--- config.mk ---
export PLATFORM = ihp-sg13g2
export DESIGN_NAME = event_collect16_flat
export DESIGN_NICKNAME = d
export VERILOG_FILES = /design/src/rtl/event_collect16_if.sv /design/src/rtl/event_collect16.sv /design/src/flat_wrapper.sv
export SDC_FILE = /design/constraint.sdc
export NUM_CORES = 1
export LEC_CHECK = 0
export ABC_CLOCK_PERIOD_IN_PS = 4000
export BUFFER_PORTS_ARGS = -buffer_cell sg13g2_buf_2
export CORE_MARGIN = 30
export CORE_UTILIZATION = 50
export CTS_BUF_LIST = sg13g2_buf_8 sg13g2_buf_16
export DETAILED_ROUTE_END_ITERATION = 10
export GPL_ROUTABILITY_DRIVEN = 0
export PLACE_DENSITY = 0.74
export SLEW_MARGIN = 25
export SYNTH_ARGS = -nofsm -noshare
export SYNTH_HDL_FRONTEND = slang
export SYNTH_SLANG_ARGS = --single-unit
--- constraint.sdc ---
create_clock -name clk -period 4 [get_ports clk]
set_input_delay 0.2 -clock clk [delete_from_list [all_inputs] [get_ports clk]]
set_output_delay 0.2 -clock clk [all_outputs]
set_load 0.1 [all_outputs]
--- src/rtl/event_collect16_if.sv ---
// event_collect16_if -- signal bundle for the event_collect16 block.
//   ev_in     : event sources, one bit per source
//   mask      : per-source enable (1 = accepted and offered)
//   pend_bus  : registered sticky pending bits
//   irq       : registered OR of (pend_bus & mask)
//   out_valid : an index is being offered
//   out_idx   : offered source index
//   out_ready : consumer accepts the offered index
//   ovf       : sticky per-source overflow flags
//   ovf_clr   : synchronous clear of all ovf bits
// Modport master is the collector side; slave is the producer/consumer side.
interface event_collect16_if #(
  parameter int WIDTH = 16,
  parameter int IDX_W = 4
);
  logic [WIDTH-1:0] ev_in;
  logic [WIDTH-1:0] mask;
  logic [WIDTH-1:0] pend_bus;
  logic             irq;
  logic             out_valid;
  logic [IDX_W-1:0] out_idx;
  logic             out_ready;
  logic [WIDTH-1:0] ovf;
  logic             ovf_clr;

  modport master (
    input  ev_in, mask, out_ready, ovf_clr,
    output pend_bus, irq, out_valid, out_idx, ovf
  );

  modport slave (
    output ev_in, mask, out_ready, ovf_clr,
    input  pend_bus, irq, out_valid, out_idx, ovf
  );
endinterface

--- src/rtl/event_collect16.sv ---
// event_collect16 -- captures 16 event sources into sticky pending bits that
// feed the downstream 16-input OR stage, and serves pending sources one at a
// time in round-robin order over a valid/ready handshake. Overflow (a new
// accepted event on an already-pending source) is tracked per source.
// Ports:
//   clk   : rising-edge clock
//   rst_n : asynchronous active-low reset
//   bus   : event_collect16_if.master (ev_in, mask, pend_bus, irq,
//           out_valid, out_idx, out_ready, ovf, ovf_clr)
// Build option:
//   EVENT_COLLECT_EDGE_EN defined   -> rising-edge event detection
//   EVENT_COLLECT_EDGE_EN undefined -> level events (every high cycle counts)
module event_collect16 #(
  parameter int WIDTH = 16,
  parameter int IDX_W = 4
) (
  input logic               clk,
  input logic               rst_n,
  event_collect16_if.master bus
);

  typedef enum logic {IDLE, OFFER} state_t;

  state_t           state;
  logic [WIDTH-1:0] pend;
  logic [WIDTH-1:0] ovf_r;
  logic             irq_r;
  logic             valid_r;
  logic [IDX_W-1:0] idx_r;
  logic [IDX_W-1:0] ptr;

  logic [WIDTH-1:0] ev;
  logic [WIDTH-1:0] acc;
  logic [WIDTH-1:0] clr_vec;
  logic [WIDTH-1:0] elig;
  logic             hs;
  logic             hit;
  logic [IDX_W-1:0] pick;
  logic [IDX_W-1:0] cand;

`ifdef EVENT_COLLECT_EDGE_EN
  logic [WIDTH-1:0] ev_q;

  always_ff @(posedge clk or negedge rst_n) begin
    if (!rst_n) ev_q <= '0;
    else        ev_q <= bus.ev_in;
  end

  always_comb begin
    ev = bus.ev_in & ~ev_q;
  end
`else
  always_comb begin
    ev = bus.ev_in;
  end
`endif

  always_comb begin
    acc     = ev & bus.mask;
    hs      = valid_r & bus.out_ready;
    clr_vec = '0;
    if (hs) clr_vec[idx_r] = 1'b1;
    elig    = pend & bus.mask;
  end

  // Rotating priority search starting at ptr; the 4-bit add wraps 15 -> 0.
  always_comb begin
    hit  = 1'b0;
    pick = ptr;
    cand = '0;
    for (int unsigned i = 0; i < WIDTH; i++) begin
      cand = ptr + IDX_W'(i);
      if (!hit && elig[cand]) begin
        hit  = 1'b1;
        pick = cand;
      end
    end
  end

  always_ff @(posedge clk or negedge rst_n) begin
    if (!rst_n) begin
      state   <= IDLE;
      pend    <= '0;
      ovf_r   <= '0;
      irq_r   <= 1'b0;
      valid_r <= 1'b0;
      idx_r   <= '0;
      ptr     <= '0;
    end else begin
      // Set has priority over the handshake clear on the same bit.
      pend  <= acc | (pend & ~clr_vec);
      // A fresh overflow outranks ovf_clr on that bit.
      ovf_r <= (bus.ovf_clr ? '0 : ovf_r) | (acc & pend & ~clr_vec);
      irq_r <= |elig;
      case (state)
        IDLE: begin
          if (hit) begin
            idx_r   <= pick;
            valid_r <= 1'b1;
            state   <= OFFER;
          end
        end
        OFFER: begin
          if (bus.out_ready) begin
            ptr     <= idx_r + IDX_W'(1);
            valid_r <= 1'b0;
            state   <= IDLE;
          end
        end
        default: begin
          valid_r <= 1'b0;
          state   <= IDLE;
        end
      endcase
    end
  end

  assign bus.pend_bus  = pend;
  assign bus.irq       = irq_r;
  assign bus.out_valid = valid_r;
  assign bus.out_idx   = idx_r;
  assign bus.ovf       = ovf_r;

endmodule

--- src/flat_wrapper.sv ---
// flat-port wrapper written by rule: the top's interface ports become plain ports
module event_collect16_flat 
#(
  parameter int WIDTH = 16,
  parameter int IDX_W = 4
)
  (clk, rst_n, bus_ev_in, bus_mask, bus_out_ready, bus_ovf_clr, bus_pend_bus, bus_irq, bus_out_valid, bus_out_idx, bus_ovf);
  event_collect16_if #(.WIDTH(WIDTH), .IDX_W(IDX_W)) bus_i ();
  input logic clk;
  input logic rst_n;
  input wire logic [$bits(bus_i.ev_in)-1:0] bus_ev_in;
  input wire logic [$bits(bus_i.mask)-1:0] bus_mask;
  input wire logic [$bits(bus_i.out_ready)-1:0] bus_out_ready;
  input wire logic [$bits(bus_i.ovf_clr)-1:0] bus_ovf_clr;
  output wire logic [$bits(bus_i.pend_bus)-1:0] bus_pend_bus;
  output wire logic [$bits(bus_i.irq)-1:0] bus_irq;
  output wire logic [$bits(bus_i.out_valid)-1:0] bus_out_valid;
  output wire logic [$bits(bus_i.out_idx)-1:0] bus_out_idx;
  output wire logic [$bits(bus_i.ovf)-1:0] bus_ovf;
  assign bus_i.ev_in = bus_ev_in;
  assign bus_i.mask = bus_mask;
  assign bus_i.out_ready = bus_out_ready;
  assign bus_i.ovf_clr = bus_ovf_clr;
  assign bus_pend_bus = bus_i.pend_bus;
  assign bus_irq = bus_i.irq;
  assign bus_out_valid = bus_i.out_valid;
  assign bus_out_idx = bus_i.out_idx;
  assign bus_ovf = bus_i.ovf;
  event_collect16 #(.WIDTH(WIDTH), .IDX_W(IDX_W)) u_core (.clk(clk), .rst_n(rst_n), .bus(bus_i));
endmodule
---- Yosys cells after proc, flatten, opt, wreduce, memory -nomap -nowiden ----
Cells that the tools add are included.
cells by class
  equal/unequal tests ..................... 2
  reductions and logical operators ........ 35
  muxes and demuxes ....................... 73
  $lt $le $gt $ge ......................... 18
  add/subtract/negate cells ............... 16
  bitwise gates (word level) .............. 10
operators with widths
  operator                                                                       number
  4-bit by 5-bit less-than comparator with 1-bit output (second input constant)  17
  16-bit AND                                                                     5
  1-bit binary-select mux with 4-bit select                                      16
  4-bit 2-to-1 mux                                                               15
  1-bit 2-to-1 mux                                                               37
  4-bit adder (second input constant)                                            8
  16-bit 2-to-1 mux                                                              2
  16-bit OR                                                                      2
  4-bit by 3-bit adder with 4-bit output (second input constant)                 4
  1-bit logical AND                                                              16
  16-bit inverter                                                                1
  16-bit OR reduction                                                            1
  1-bit logical NOT                                                              15
  4-bit by 1-bit adder with 4-bit output (second input constant)                 2
  4-bit by 2-bit adder with 4-bit output (second input constant)                 2
  2-bit AND reduction                                                            3
  1-bit demux with 4-bit select                                                  1
  4-bit by 1-bit >= comparator with 1-bit output (second input constant)         1
  1-bit case mux with 2 select lines                                             2
  2-bit by 1-bit != test with 1-bit output (second input constant)               1
  2-bit != test (second input constant)                                          1
  1-bit AND                                                                      1
  1-bit inverter                                                                 1
word-level totals
  register bits ........................... 43
  word-level logic and storage cells ...... 161
  output and inout bits ................... 38
  bits of input ports ..................... 36

---- Depth between registers and ports, before layout ----
Gate-level depths: netlist (run 1).
  depth in word-level cells ............... 51
  gate-level depth with buffers ........... 14
  depth with buffers taken out ............ 10

---- Worst setup path before layout (run 1) ----
OpenSTA, ideal clock, no wires.
  path kind ............................... reg2reg
  start ................................... register u_core.pend[11], in the netlist u_core.bus.pend_bus[11]
  end ..................................... register u_core.idx_r[1], in the netlist u_core.bus.out_idx[1]
  period minus slack after synthesis ...... 2.096 ns
  arrival ................................. 1.970 ns
  cell stages (with the launch flop) ...... 12
  data required time ...................... 3.875 ns
  setup slack ............................. 1.904 ns
  library setup time ...................... 0.125 ns
  cell sequence ........................... dfrbpq_1 > and2_1 > buf_1 > a221oi_1 > nor4_2 > nor4_2 > nand3_1 > nor4_2 > a21oi_2 > nand4_1 > mux2_1 > nand3_1
between the ends
  longest elaborated chain between the ends .. 50
  elaborated cells between the ends (all ways) .. 95
  classes of those cells .................. 63 x mux; 1 x bitwise; 31 x reduce/logical
RTL lines
  element                                    line                   text
  start: declaration                         event_collect16.sv:25  logic [WIDTH-1:0] pend;
  start signal: assignment                   event_collect16.sv:91  pend <= acc | (pend & ~clr_vec);
  16-bit AND *                               event_collect16.sv:63  elig = pend & bus.mask;
  1-bit binary-select mux with 4-bit select  event_collect16.sv:73  if (!hit && elig[cand]) begin
  1-bit 2-to-1 mux (implied by the code)     event_collect16.sv:73
  1-bit 2-to-1 mux                           event_collect16.sv:73
  1-bit logical NOT                          event_collect16.sv:73
  1-bit logical AND                          event_collect16.sv:73
  1-bit 2-to-1 mux                           event_collect16.sv:73
  1-bit logical NOT                          event_collect16.sv:73
  [34 not listed]                            -
  1-bit 2-to-1 mux                           event_collect16.sv:73
  1-bit logical NOT                          event_collect16.sv:73
  1-bit logical AND                          event_collect16.sv:73
  1-bit 2-to-1 mux                           event_collect16.sv:73
  1-bit logical NOT                          event_collect16.sv:73
  1-bit logical AND                          event_collect16.sv:73
  1-bit 2-to-1 mux                           event_collect16.sv:73
  2-bit AND reduction (no source line)       -
  end signal: assignment                     event_collect16.sv:98  idx_r <= pick;
  end: declaration                           event_collect16.sv:29  logic [IDX_W-1:0] idx_r;
Every way passes the cells marked *; elsewhere a longest branch is shown, timed or not. The select of a mux whose other input is x is not followed.
A chain may end at the register's enable or synchronous reset.

---- Worst setup path in the final report (run 1) ----
  start ................................... register u_core.ptr[0]
  end ..................................... register u_core.idx_r[1], in the netlist u_core.bus.out_idx[1]
between the ends
  longest elaborated chain between the ends .. 49
  elaborated cells between the ends (all ways) .. 109
  classes of those cells .................. 15 x add/sub; 63 x mux; 31 x reduce/logical
RTL lines
  element                                                                          line                    text
  start: declaration                                                               event_collect16.sv:30   logic [IDX_W-1:0] ptr;
  start signal: assignment                                                         event_collect16.sv:105  ptr <= idx_r + IDX_W'(1);
  branches (longest 49 deep; another with 4-bit by 1-bit adder with 4-bit output)  -
Several ways; the timed one is not identified. The select of a mux whose other input is x is not followed.

==> results of run 1 <==
Yosys cell counts, types with 4 or more instances:
library cell,instances,area (µm²)
a21o_1,7,88.9
nand4_1,8,87.1
buf_4,4,58.1
or2_1,4,36.3
nor2_1,43,312
xnor2_1,9,131
nand3b_1,9,114
and3_1,7,88.9
and2_1,31,281
nor4_1,5,54.4
nand3_1,28,254
mux4_1,33,1260
xor2_1,4,58.1
dfrbpq_1,43,2110
buf_2,11,99.8
buf_1,29,210
mux2_1,25,454
nand2b_1,27,245
nor3_1,7,63.5
a21oi_1,21,191
inv_1,10,54.4
a22oi_1,25,271
a221oi_1,16,232
o21ai_1,63,572
nor2b_1,5,45.4
and4_1,5,72.6
nand2_1,84,610
sequential cells by signal, indices dropped and copies added, names as in the netlist:
signal	cells
u_core.bus.out_idx	4
u_core.state	1
u_core.bus.ovf	16
u_core.bus.irq	1
u_core.bus.out_valid	1
u_core.ptr	4
u_core.bus.pend_bus	16
placed cells by master, fill, tap and decap left out, types with 8 or more instances in the layout:
cell type | synthesis | layout
buf_2 | 11 | 74
a21oi_1 | 21 | 21
buf_1 | 29 | 41
nand2_1 | 84 | 84
nand3b_1 | 9 | 9
a22oi_1 | 25 | 25
xnor2_1 | 9 | 9
dfrbpq_1 | 43 | 43
o21ai_1 | 63 | 63
and2_1 | 31 | 31
mux2_1 | 25 | 25
inv_1 | 10 | 15
nand3_1 | 28 | 28
nand4_1 | 8 | 8
buf_8 | 3 | 9
nand2b_1 | 27 | 27
a221oi_1 | 16 | 16
mux4_1 | 33 | 33
nor2_1 | 43 | 43
final timing paths:
kind	start	end	slack, ns	cells after the start
setup reg to reg	u_core.ptr[0]	u_core.bus.out_idx[1]	1.11	13
hold reg to reg	u_core.bus.ovf[14]	u_core.bus.ovf[14]	0.29	2
hold / removal	bus_out_ready	u_core.state	0.20	2
setup / recovery	u_core.ptr[0]	u_core.bus.out_idx[1]	1.11	13
min in group asynchronous	rst_n	u_core.bus.pend_bus[2]	0.23	1
max in group asynchronous	rst_n	u_core.bus.out_idx[2]	3.05	4
power groups by stage:
stage	Sequential [mW]	Clock [mW]	Combinational (mW)
after detailed placement	0.763	0	2.72
after floorplan	0.961	0	1.96
after global routing	0.772	0.316	2.97
after global placement	0.760	0	2.69
final	0.761	0.295	2.81
after CTS	0.760	0.299	2.74
area by class of cell:
class                      count  area, µm²  area share [%]
multi-input combinational    476       5680            62.6
sequential                    43       2110            23.2
timing repair buffer         115        969            10.7
clock buffer                   9        212            2.34
inverter                      12       72.6           0.800
clock inverter                 5       27.2           0.300
worst reg2reg max path, stage delays in order (launching register included):
cell and delay [ns]:
dfrbpq_1 0.26, buf_2 0.21, buf_1 0.33, buf_1 0.26, nand3b_1 0.15, and2_1 0.18, mux2_1 0.16, mux4_1 0.29
nand4_1 0.15, a21oi_1 0.25, a22oi_1 0.19, mux2_1 0.16, mux2_1 0.14, nand3_1 0.06
cell families after synthesis:
group	after synthesis	share of synthesized area [%]
muxes	58	20.6
xor gates and xnor gates	13	2.27
and+or+nand+nor	271	28.9
AOI/OAI and AO/OA	134	16.7
buffers and inverters	59	6.17
DFF	43	25.4
metal layers:
layer   vias up  GRT usage, %  part of all wire, %
Metal4        8         0.740                  8.3
Metal5        -       0.00974                 0.14
Metal3      254          13.9                   46
Metal2     2301          19.3                   45
Metal1     2343             -                    -
==> results.cfg, run 1 <==
[status]
outcome = finished, final reports clean

[timing]
drv_fanout = 0
tightest_slew_ns = 0.465
rsz0062_at_grt = false
final.setup.tns_ns = 0
whs_ns = 0.195
skew_ns = 0.00504
finalCriticalPeriod_ns = 2.89
slew_violations = 0
finalSetupViolCount = 0
layout_setup_ws_ns = 1.11
fin_crit_sh_pct = 72.3
relSlewSlack_pct = 81.5
fmax_mhz = 346
timing_hold_violations_final = 0

[logic_synthesis]
synthFlopType = dfrbpq_1
netlist_area_um2 = 8300
ys_seq_area_share_pct = 25.4
synth_cell_types = 36
synth_warnings = 1
syn_nets = 614
ys_ff_latch = 43
postSynthCellCount = 578
syn_avg_cell_area_um2 = 14.4

[route]
wl_per_cell_um = 34.6
final_antenna_net_count = 0
drc = 0
metal3_length_mm = 10.6
wirelength_metal2_mm = 10.3
drt_iter0_markers = 376
wl_mm = 22.8
wl_metal4_mm = 1.89
num_vias = 4906
first_pass_iters = 4
vias_per_cell = 7.43

[clocking]
cts.hold.buffers_added = 0
cts_buffer_depth = 2
post-cts-setup-buffer-count = 0
cts-root-buf = buf_8
h-tree-depth = 3
path_clk_slew_ns = 0.03
worstSkewPairLatency_ns = 0.17
cts_sinks = 43
cts_tree = built
cts_buffers = 9
cts_resized = 0

[placement]
placed_area_um2 = 8830
dp.final_hpwl_mm = 18.9
post-place-ws_ns = 1.19
placedCellCount = 646
port_buffers = 73

[die]
start_util_pct = 50.4
core_um2 = 16500
rows = 34
taps = 0
die-area_um2 = 35700
dieWidth_um = 189
io_pins = 74
die_height_um = 189

[power]
intPower_mw = 1.95
power.switching_mw = 1.92
peakVddDrop_mv = 7.09
power.total_mw = 3.86
power.leakage_nw = 512
netSwitchingFraction_pct = 49.6
seq_power_share_pct = 19.7
pwr-share-comb_pct = 72.7
power_density_nw_per_um2 = 426
power.share.clock_pct = 7.6

[global_route]
grt_max_degree = 9
grt_first_pass_wirelength_mm = 34.3
grt_antenna_before_repair = 0
track_usage_pct = 8.33
overflow = 0
grt_pass1_vias = 4964

[layout]
stdcell_count = 660
antenna_cells = 0
final_core_util_pct = 55.0
syn2layout_area_growth_pct = 9.27
final_nets = 693
final_area_um2 = 9070
fill_cells = 930
drive_above_1_share_pct = 13.9

[critical_path]
end_kind = register
crit_family = buffers and inverters
crit_top_cell = mux2_1
crit_fanout = 8
criticalPathCategory = reg2reg
path_cells = buf_2, buf_1, buf_1, nand3b_1, and2_1, mux2_1, mux4_1, nand4_1, a21oi_1, a22oi_1, mux2_1, mux2_1, nand3_1
cp_slowest_cell = buf_1
slowest_delay_ns = 0.33
crit_required_ns = 4.05
critPathArrivalTime_ns = 2.94
worst-path-buf-inv = 3
cp-start-kind = register

[hold_path]
hp-class = in2reg

[job]
drv_cap = 0
Note: power is estimated with default switching activity, not from simulation.
==> run 2, diff against run 1 <==
--- a/config.mk
+++ b/config.mk
@@ -5,14 +5,15 @@
 export SDC_FILE = /design/constraint.sdc
 export NUM_CORES = 1
 export LEC_CHECK = 0
-export ABC_CLOCK_PERIOD_IN_PS = 4000
+export ABC_AREA = 1
+export ABC_CLOCK_PERIOD_IN_PS = 2400
 export BUFFER_PORTS_ARGS = -buffer_cell sg13g2_buf_2
 export CORE_MARGIN = 30
 export CORE_UTILIZATION = 50
 export CTS_BUF_LIST = sg13g2_buf_8 sg13g2_buf_16
 export DETAILED_ROUTE_END_ITERATION = 10
 export GPL_ROUTABILITY_DRIVEN = 0
-export PLACE_DENSITY = 0.74
+export PLACE_DENSITY = 0.79
 export SLEW_MARGIN = 25
 export SYNTH_ARGS = -nofsm -noshare
 export SYNTH_HDL_FRONTEND = slang
==> constraint.sdc (replaced) <==
create_clock -name clk -period 2.4 [get_ports clk]
set_input_delay 0.12 -clock clk [delete_from_list [all_inputs] [get_ports clk]]
set_output_delay 0.12 -clock clk [all_outputs]
set_load 0.1 [all_outputs]
==> results.cfg, run 2 <==
[logic_synthesis]
synthFlopType = dfrbpq_1
netlist.area_leader.share_pct = 33.5
ys_ff_latch = 43
synth_cell_types = 31
netlist_top_cells_count = nand2_1 (124), nand3_1 (80), inv_1 (67)
netlist_area_um2 = 6280
postSynthCellCount = 531
synth_warnings = 1
ys_seq_area_share_pct = 33.5
synth_compound_area_share_pct = 15.5
synth_area_leaders = dfrbpq_1 (34%), nand2_1 (14%), nand3_1 (12%)
synthMuxAreaShare_pct = 0.578
synth_comb_area_leader = simple AND/OR/NAND/NOR gates
syn_avg_cell_area_um2 = 11.8
yosysMostFrequentCell = nand2_1
syn_nets = 567
synthSimpleGateAreaFrac_pct = 39.0
synthXorXnorAreaFrac_pct = 1.62
synth_top_area_cell = dfrbpq_1

[critical_path]
r2r-start = u_core.ptr[1]
crit_family = simple AND/OR/NAND/NOR gates
cp_slowest_cell = dfrbpq_2
crit_required_ns = 2.45
slowest_delay_ns = 0.22
critPathArrivalTime_ns = 2.50
crit_fanout = 7
reg2reg_slack_ns = -0.05
path_cells = nand2_2, nor2b_2, buf_1, nand3_1, o21ai_1, o21ai_1, a21oi_2, nand3_1, nor2b_2, nand2_2, nor2b_2, nand2_2, nor2_2, nand3_1, nor2b_2, nand2_2, nor2b_2, nand2_2, nand3_1, a21oi_2, nand2b_1, a21oi_2
worst-path-buf-inv = 1
end_kind = register
r2r_cells = 22
cp-start-kind = register
criticalPathCategory = reg2reg
r2r-end = u_core.bus.out_idx[1]

[route]
drc = 0
wirelength_metal2_mm = 8.79
first_pass_iters = 4
wl_mm = 16.4
topRoutingLayerUsed = Metal5
vias_per_cell = 6.04
num_vias = 4050
final_antenna_net_count = 0
wl_metal4_um = 909
metal3_length_mm = 6.69
drt_iter0_markers = 261
wl_per_cell_um = 24.5

[power]
seq_power_share_pct = 24.4
netSwitchingFraction_pct = 50.2
power.share.clock_pct = 8.7
power.leakage_nw = 329
pwr-share-comb_pct = 66.8
peakVddDrop_mv = 16.9
power.switching_mw = 2.73
power_density_nw_per_um2 = 716
intPower_mw = 2.70
power.total_mw = 5.43

[timing]
skew_ns = 0.00243
timing_hold_violations_final = 0
relSlewSlack_pct = 88.6
drv_fanout = 0
fmax_mhz = 407
whs_ns = 0.119
finalCriticalPeriod_ns = 2.45
tightest_slew_ns = 0.285
fin_crit_sh_pct = 102
rsz0062_at_grt = true
slew_violations = 0
layout_setup_ws_ns = -0.0541
finalSetupViolCount = 3

[layout]
final_nets = 703
final_common_cell = nand2_1
layout_common_cells = nand2_1 (119), nand3_1 (80), buf_2 (80), inv_1 (69), buf_1 (56)
antenna_cells = 0
syn2layout_area_growth_pct = 20.7
drive_above_1_share_pct = 21.3

[global_route]
grt_pass1_vias = 3812
grt_antenna_before_repair = 0
track_usage_pct = 7.21
grt_first_pass_wirelength_mm = 24.2
grt_max_degree = 9
overflow = 0

[placement]
dp.final_hpwl_mm = 13.3
port_buffers = 73
post-place-ws_ns = -0.0492

[die]
core_um2 = 12200
die_height_um = 172
die-area_um2 = 29600
taps = 0
dieWidth_um = 172
rows = 29
io_pins = 74
start_util_pct = 51.4

[clocking]
worstSkewPairLatency_ns = 0.17
cts_buffers = 9
path_clk_slew_ns = 0.03
cts_sinks = 43
cts_tree = built
cts.hold.buffers_added = 0
h-tree-depth = 3
cts-root-buf = buf_8
cts_buffer_depth = 2

[hold_path]
hold_end = u_core.bus.ovf[7]
min_from = bus_ovf_clr
hp-class = in2reg
hold_path_depth = 2

[status]
violations = negative setup slack
outcome = finished, violations left

[job]
drv_cap = 0
-- run 2: stage by stage --
| step | instance area (µm²) | cells | setup TNS, ns | utilization [%] |
|---|---|---|---|---|
| 2_1_floorplan | 6280 | 531 | 0 | - |
| 3_3_place_gp | 7030 | 630 | 0 | 57.6 |
| 3_5_place_dp | 7030 | 630 | -0.0750 | 57.6 |
| 4_1_cts | 7290 | 645 | 0 | 59.7 |
| 5_1_grt | 7580 | 670 | -0.992 | 62.1 |
| 6_report | 7580 | 670 | -0.108 | 62.1 |
-- run 2: kinds of logic (layout without fill, tap and decap cells) --
| kind of cell | Yosys count | count (layout) |
|---|---|---|
| and+or+nand+nor | 297 | 297 |
| AOI/OAI and AO/OA | 97 | 97 |
| buffers and inverters | 85 | 224 |
| DFF | 43 | 43 |
| xor gates and xnor gates | 7 | 7 |
| muxes | 2 | 2 |
-- run 2: timing repair --
action	CTS	global route
setup endpoints to repair	2	6
pin swaps	0	9
setup buffers	1	25
resized for setup	3	27
-- run 2: layout make-up --
class                           count  area, µm²
Clock inverter                      5       27.2
Inverter                           72        421
Timing Repair Buffer              138       1180
Clock buffer                        9        212
Multi-Input combinational cell    403       3630
Sequential cell                    43       2110
Fill cell                         682       4630
-- run 2: worst max path at each step --
stage	startpoint	endpoint	slack [ns]	cells after the start
6_report	u_core.ptr[1]	u_core.bus.out_idx[1]	-0.05	22
5_1_grt	u_core.ptr[1]	u_core.bus.out_idx[1]	-0.21	22
4_1_cts	u_core.ptr[1]	u_core.bus.out_idx[1]	0.02	24
3_5_place_dp	u_core.ptr[1]	u_core.bus.out_idx[1]	-0.05	23
3_3_place_gp	u_core.ptr[1]	u_core.bus.out_idx[2]	0.08	23
2_1_floorplan	u_core.bus.pend_bus[9]	u_core.bus.out_idx[1]	0.09	22
-- run 2: metal layers --
| layer | vias to the layer above | track usage, % |
|---|---|---|
| Metal5 | - | 0 |
| Metal2 | 1857 | 18.7 |
| Metal3 | 165 | 10.9 |
| Metal4 | 2 | 0.0920 |
| Metal1 | 2026 | - |
-- run 2: power by group through the flow --
stage | registers, mW | logic [mW] | clock network [mW]
2_1_floorplan | 1.75 | 2.17 | 0
3_3_place_gp | 1.32 | 3.27 | 0
3_5_place_dp | 1.33 | 3.33 | 0
4_1_cts | 1.32 | 3.35 | 0.482
5_1_grt | 1.34 | 3.94 | 0.504
6_report | 1.33 | 3.63 | 0.474
==> run 3, diff against run 2 <==
--- a/config.mk
+++ b/config.mk
@@ -6,14 +6,14 @@
 export NUM_CORES = 1
 export LEC_CHECK = 0
 export ABC_AREA = 1
-export ABC_CLOCK_PERIOD_IN_PS = 2400
+export ABC_CLOCK_PERIOD_IN_PS = 3000
 export BUFFER_PORTS_ARGS = -buffer_cell sg13g2_buf_2
 export CORE_MARGIN = 30
 export CORE_UTILIZATION = 50
 export CTS_BUF_LIST = sg13g2_buf_8 sg13g2_buf_16
 export DETAILED_ROUTE_END_ITERATION = 10
 export GPL_ROUTABILITY_DRIVEN = 0
-export PLACE_DENSITY = 0.79
+export PLACE_DENSITY = 0.76
 export SLEW_MARGIN = 25
 export SYNTH_ARGS = -nofsm -noshare
 export SYNTH_HDL_FRONTEND = slang
==> constraint.sdc (replaced) <==
create_clock -name clk -period 3 [get_ports clk]
set_input_delay 0.15 -clock clk [delete_from_list [all_inputs] [get_ports clk]]
set_output_delay 0.15 -clock clk [all_outputs]
set_load 0.1 [all_outputs]
==> results.cfg, run 3 (same netlist as run 2, synthesis figures left out) <==
[status]
outcome = finished, final reports clean

[global_route]
grt_antenna_before_repair = 0
grt_max_degree = 9
overflow = 0
grt_first_pass_wirelength_mm = 23.5
track_usage_pct = 7.13
grt_pass1_vias = 3626

[power]
peakVddDrop_mv = 7.08
seq_power_share_pct = 26.0
intPower_mw = 2.02
netSwitchingFraction_pct = 50.1
power_density_nw_per_um2 = 566
power.switching_mw = 2.03
power.total_mw = 4.05
power.leakage_nw = 347
power.share.clock_pct = 9.3
pwr-share-comb_pct = 64.7

[route]
drt_iter0_markers = 220
final_antenna_net_count = 0
num_vias = 3711
wl_per_cell_um = 24.7
wirelength_metal2_mm = 8.55
topRoutingLayerUsed = Metal4
first_pass_iters = 4
wl_mm = 15.5
drc = 0
metal3_length_mm = 6.52
wl_metal4_um = 440
vias_per_cell = 5.91

[critical_path]
r2r_cells = 21
crit_fanout = 7
critPathArrivalTime_ns = 2.79
r2r-start = u_core.ptr[2]
reg2reg_slack_ns = 0.26
end_kind = register
path_cells = nor2_2, nor2b_1, nand3_1, nand3_1, nand2_1, inv_1, nand3_1, nor2b_2, nand2_2, nor2b_2, nand2_2, nor2_2, nand3_1, nor2b_2, nand2_2, nor2b_2, nand2_2, nand3_1, a21oi_2, nand2b_1, a21oi_2
crit_required_ns = 3.05
crit_top_cell = nand3_1
criticalPathCategory = reg2reg
cp-start-kind = register
endpoint = u_core.bus.out_idx[1]
startpoint = u_core.ptr[2]
slowest_delay_ns = 0.33
cp_slowest_cell = nor2b_1
r2r-end = u_core.bus.out_idx[1]

[clocking]
worstSkewPairLatency_ns = 0.18
h-tree-depth = 3
cts_buffer_depth = 2
cts_buffers = 9
cts_tree = built
path_clk_slew_ns = 0.03
cts_sinks = 43
cts-root-buf = buf_8

[timing]
finalCriticalPeriod_ns = 2.74
finalSetupViolCount = 0
slew_violations = 0
rsz0062_at_grt = false
drv_fanout = 0
final.setup.tns_ns = 0
timing_hold_violations_final = 0
fin_crit_sh_pct = 91.2
skew_ns = 0.00582
fmax_mhz = 365
relSlewSlack_pct = 84.1
tightest_slew_ns = 0.399

[die]
taps = 0
die_height_um = 172
io_pins = 74
rows = 29
core_um2 = 12200
start_util_pct = 51.4
dieWidth_um = 172
die-area_um2 = 29600

[placement]
dp.final_hpwl_mm = 13.2
port_buffers = 73

[layout]
antenna_cells = 0
final_nets = 661
drive_above_1_share_pct = 18.5
syn2layout_area_growth_pct = 14.1
fill_cells = 729
layout_common_cells = nand2_1 (124), nand3_1 (80), buf_2 (75), inv_1 (72), nor2_1 (48)
final_common_cell = nand2_1

[hold_path]
hp-class = in2reg
min_from = bus_ovf_clr

[job]
drv_cap = 0
-- run 3: how the worst min path moves through the flow --
| stage | endpoint | slack (ns) | cells past startpoint |
|---|---|---|---|
| 2_1_floorplan | u_core.state | 0.23 | 1 |
| 3_3_place_gp | u_core.bus.ovf[11] | 0.28 | 2 |
| 3_5_place_dp | u_core.bus.ovf[14] | 0.28 | 2 |
| 4_1_cts | u_core.bus.ovf[7] | 0.14 | 2 |
| 5_1_grt | u_core.bus.ovf[14] | 0.13 | 3 |
| 6_report | u_core.bus.ovf[7] | 0.15 | 2 |
-- run 3: power by group through the flow --
| stage | combinational [mW] | clock (mW) | sequential [mW] |
|---|---|---|---|
| floorplan | 1.73 | 0 | 1.40 |
| global placement | 2.55 | 0 | 1.05 |
| detailed placement | 2.58 | 0 | 1.06 |
| CTS | 2.59 | 0.384 | 1.05 |
| global route | 2.87 | 0.405 | 1.07 |
| finish | 2.62 | 0.378 | 1.05 |
-- run 3: worst max-delay path, delay by kind of cell (launching register included) --
family,cells,cell delay [ns]
compound gates,2,0.16
buf+inv,1,0.08
flops,1,0.28
simple gates,18,2.08
-- run 3: layer usage --
metal	up-vias	track usage, %
Metal4	0	0
Metal1	1946	-
Metal2	1670	18.2
Metal3	95	11.1
Metal5	-	0
-- run 3: stage by stage --
stage          utilization [%]  hold WS (ns)  setup WS, ns  std cells  cell area, µm²
6_report                  58.7         0.147         0.264        628            7170
5_1_grt                   58.7         0.133        0.0158        628            7170
4_1_cts                   58.5         0.139         0.203        626            7140
3_5_place_dp              56.5         0.282         0.213        612            6900
3_3_place_gp              56.5         0.278         0.350        612            6900
2_1_floorplan                -         0.232         0.694        531            6280
-- run 3: layout make-up --
cell class | count | area (µm²) | share of cell area (%)
Multi-Input combinational cell | 403 | 3560 | 49.7
Sequential cell | 43 | 2110 | 29.4
Timing Repair Buffer | 96 | 840 | 11.7
Inverter | 72 | 415 | 5.80
Clock buffer | 9 | 212 | 2.96
Clock inverter | 5 | 27.2 | 0.380
-- run 3: repair_timing --
item	in CTS	in global routing
gates resized for setup	0	5
hold buffers	0	0
endpoints found under the hold margin	0	0
setup endpoints to repair	0	4
setup buffers	0	2
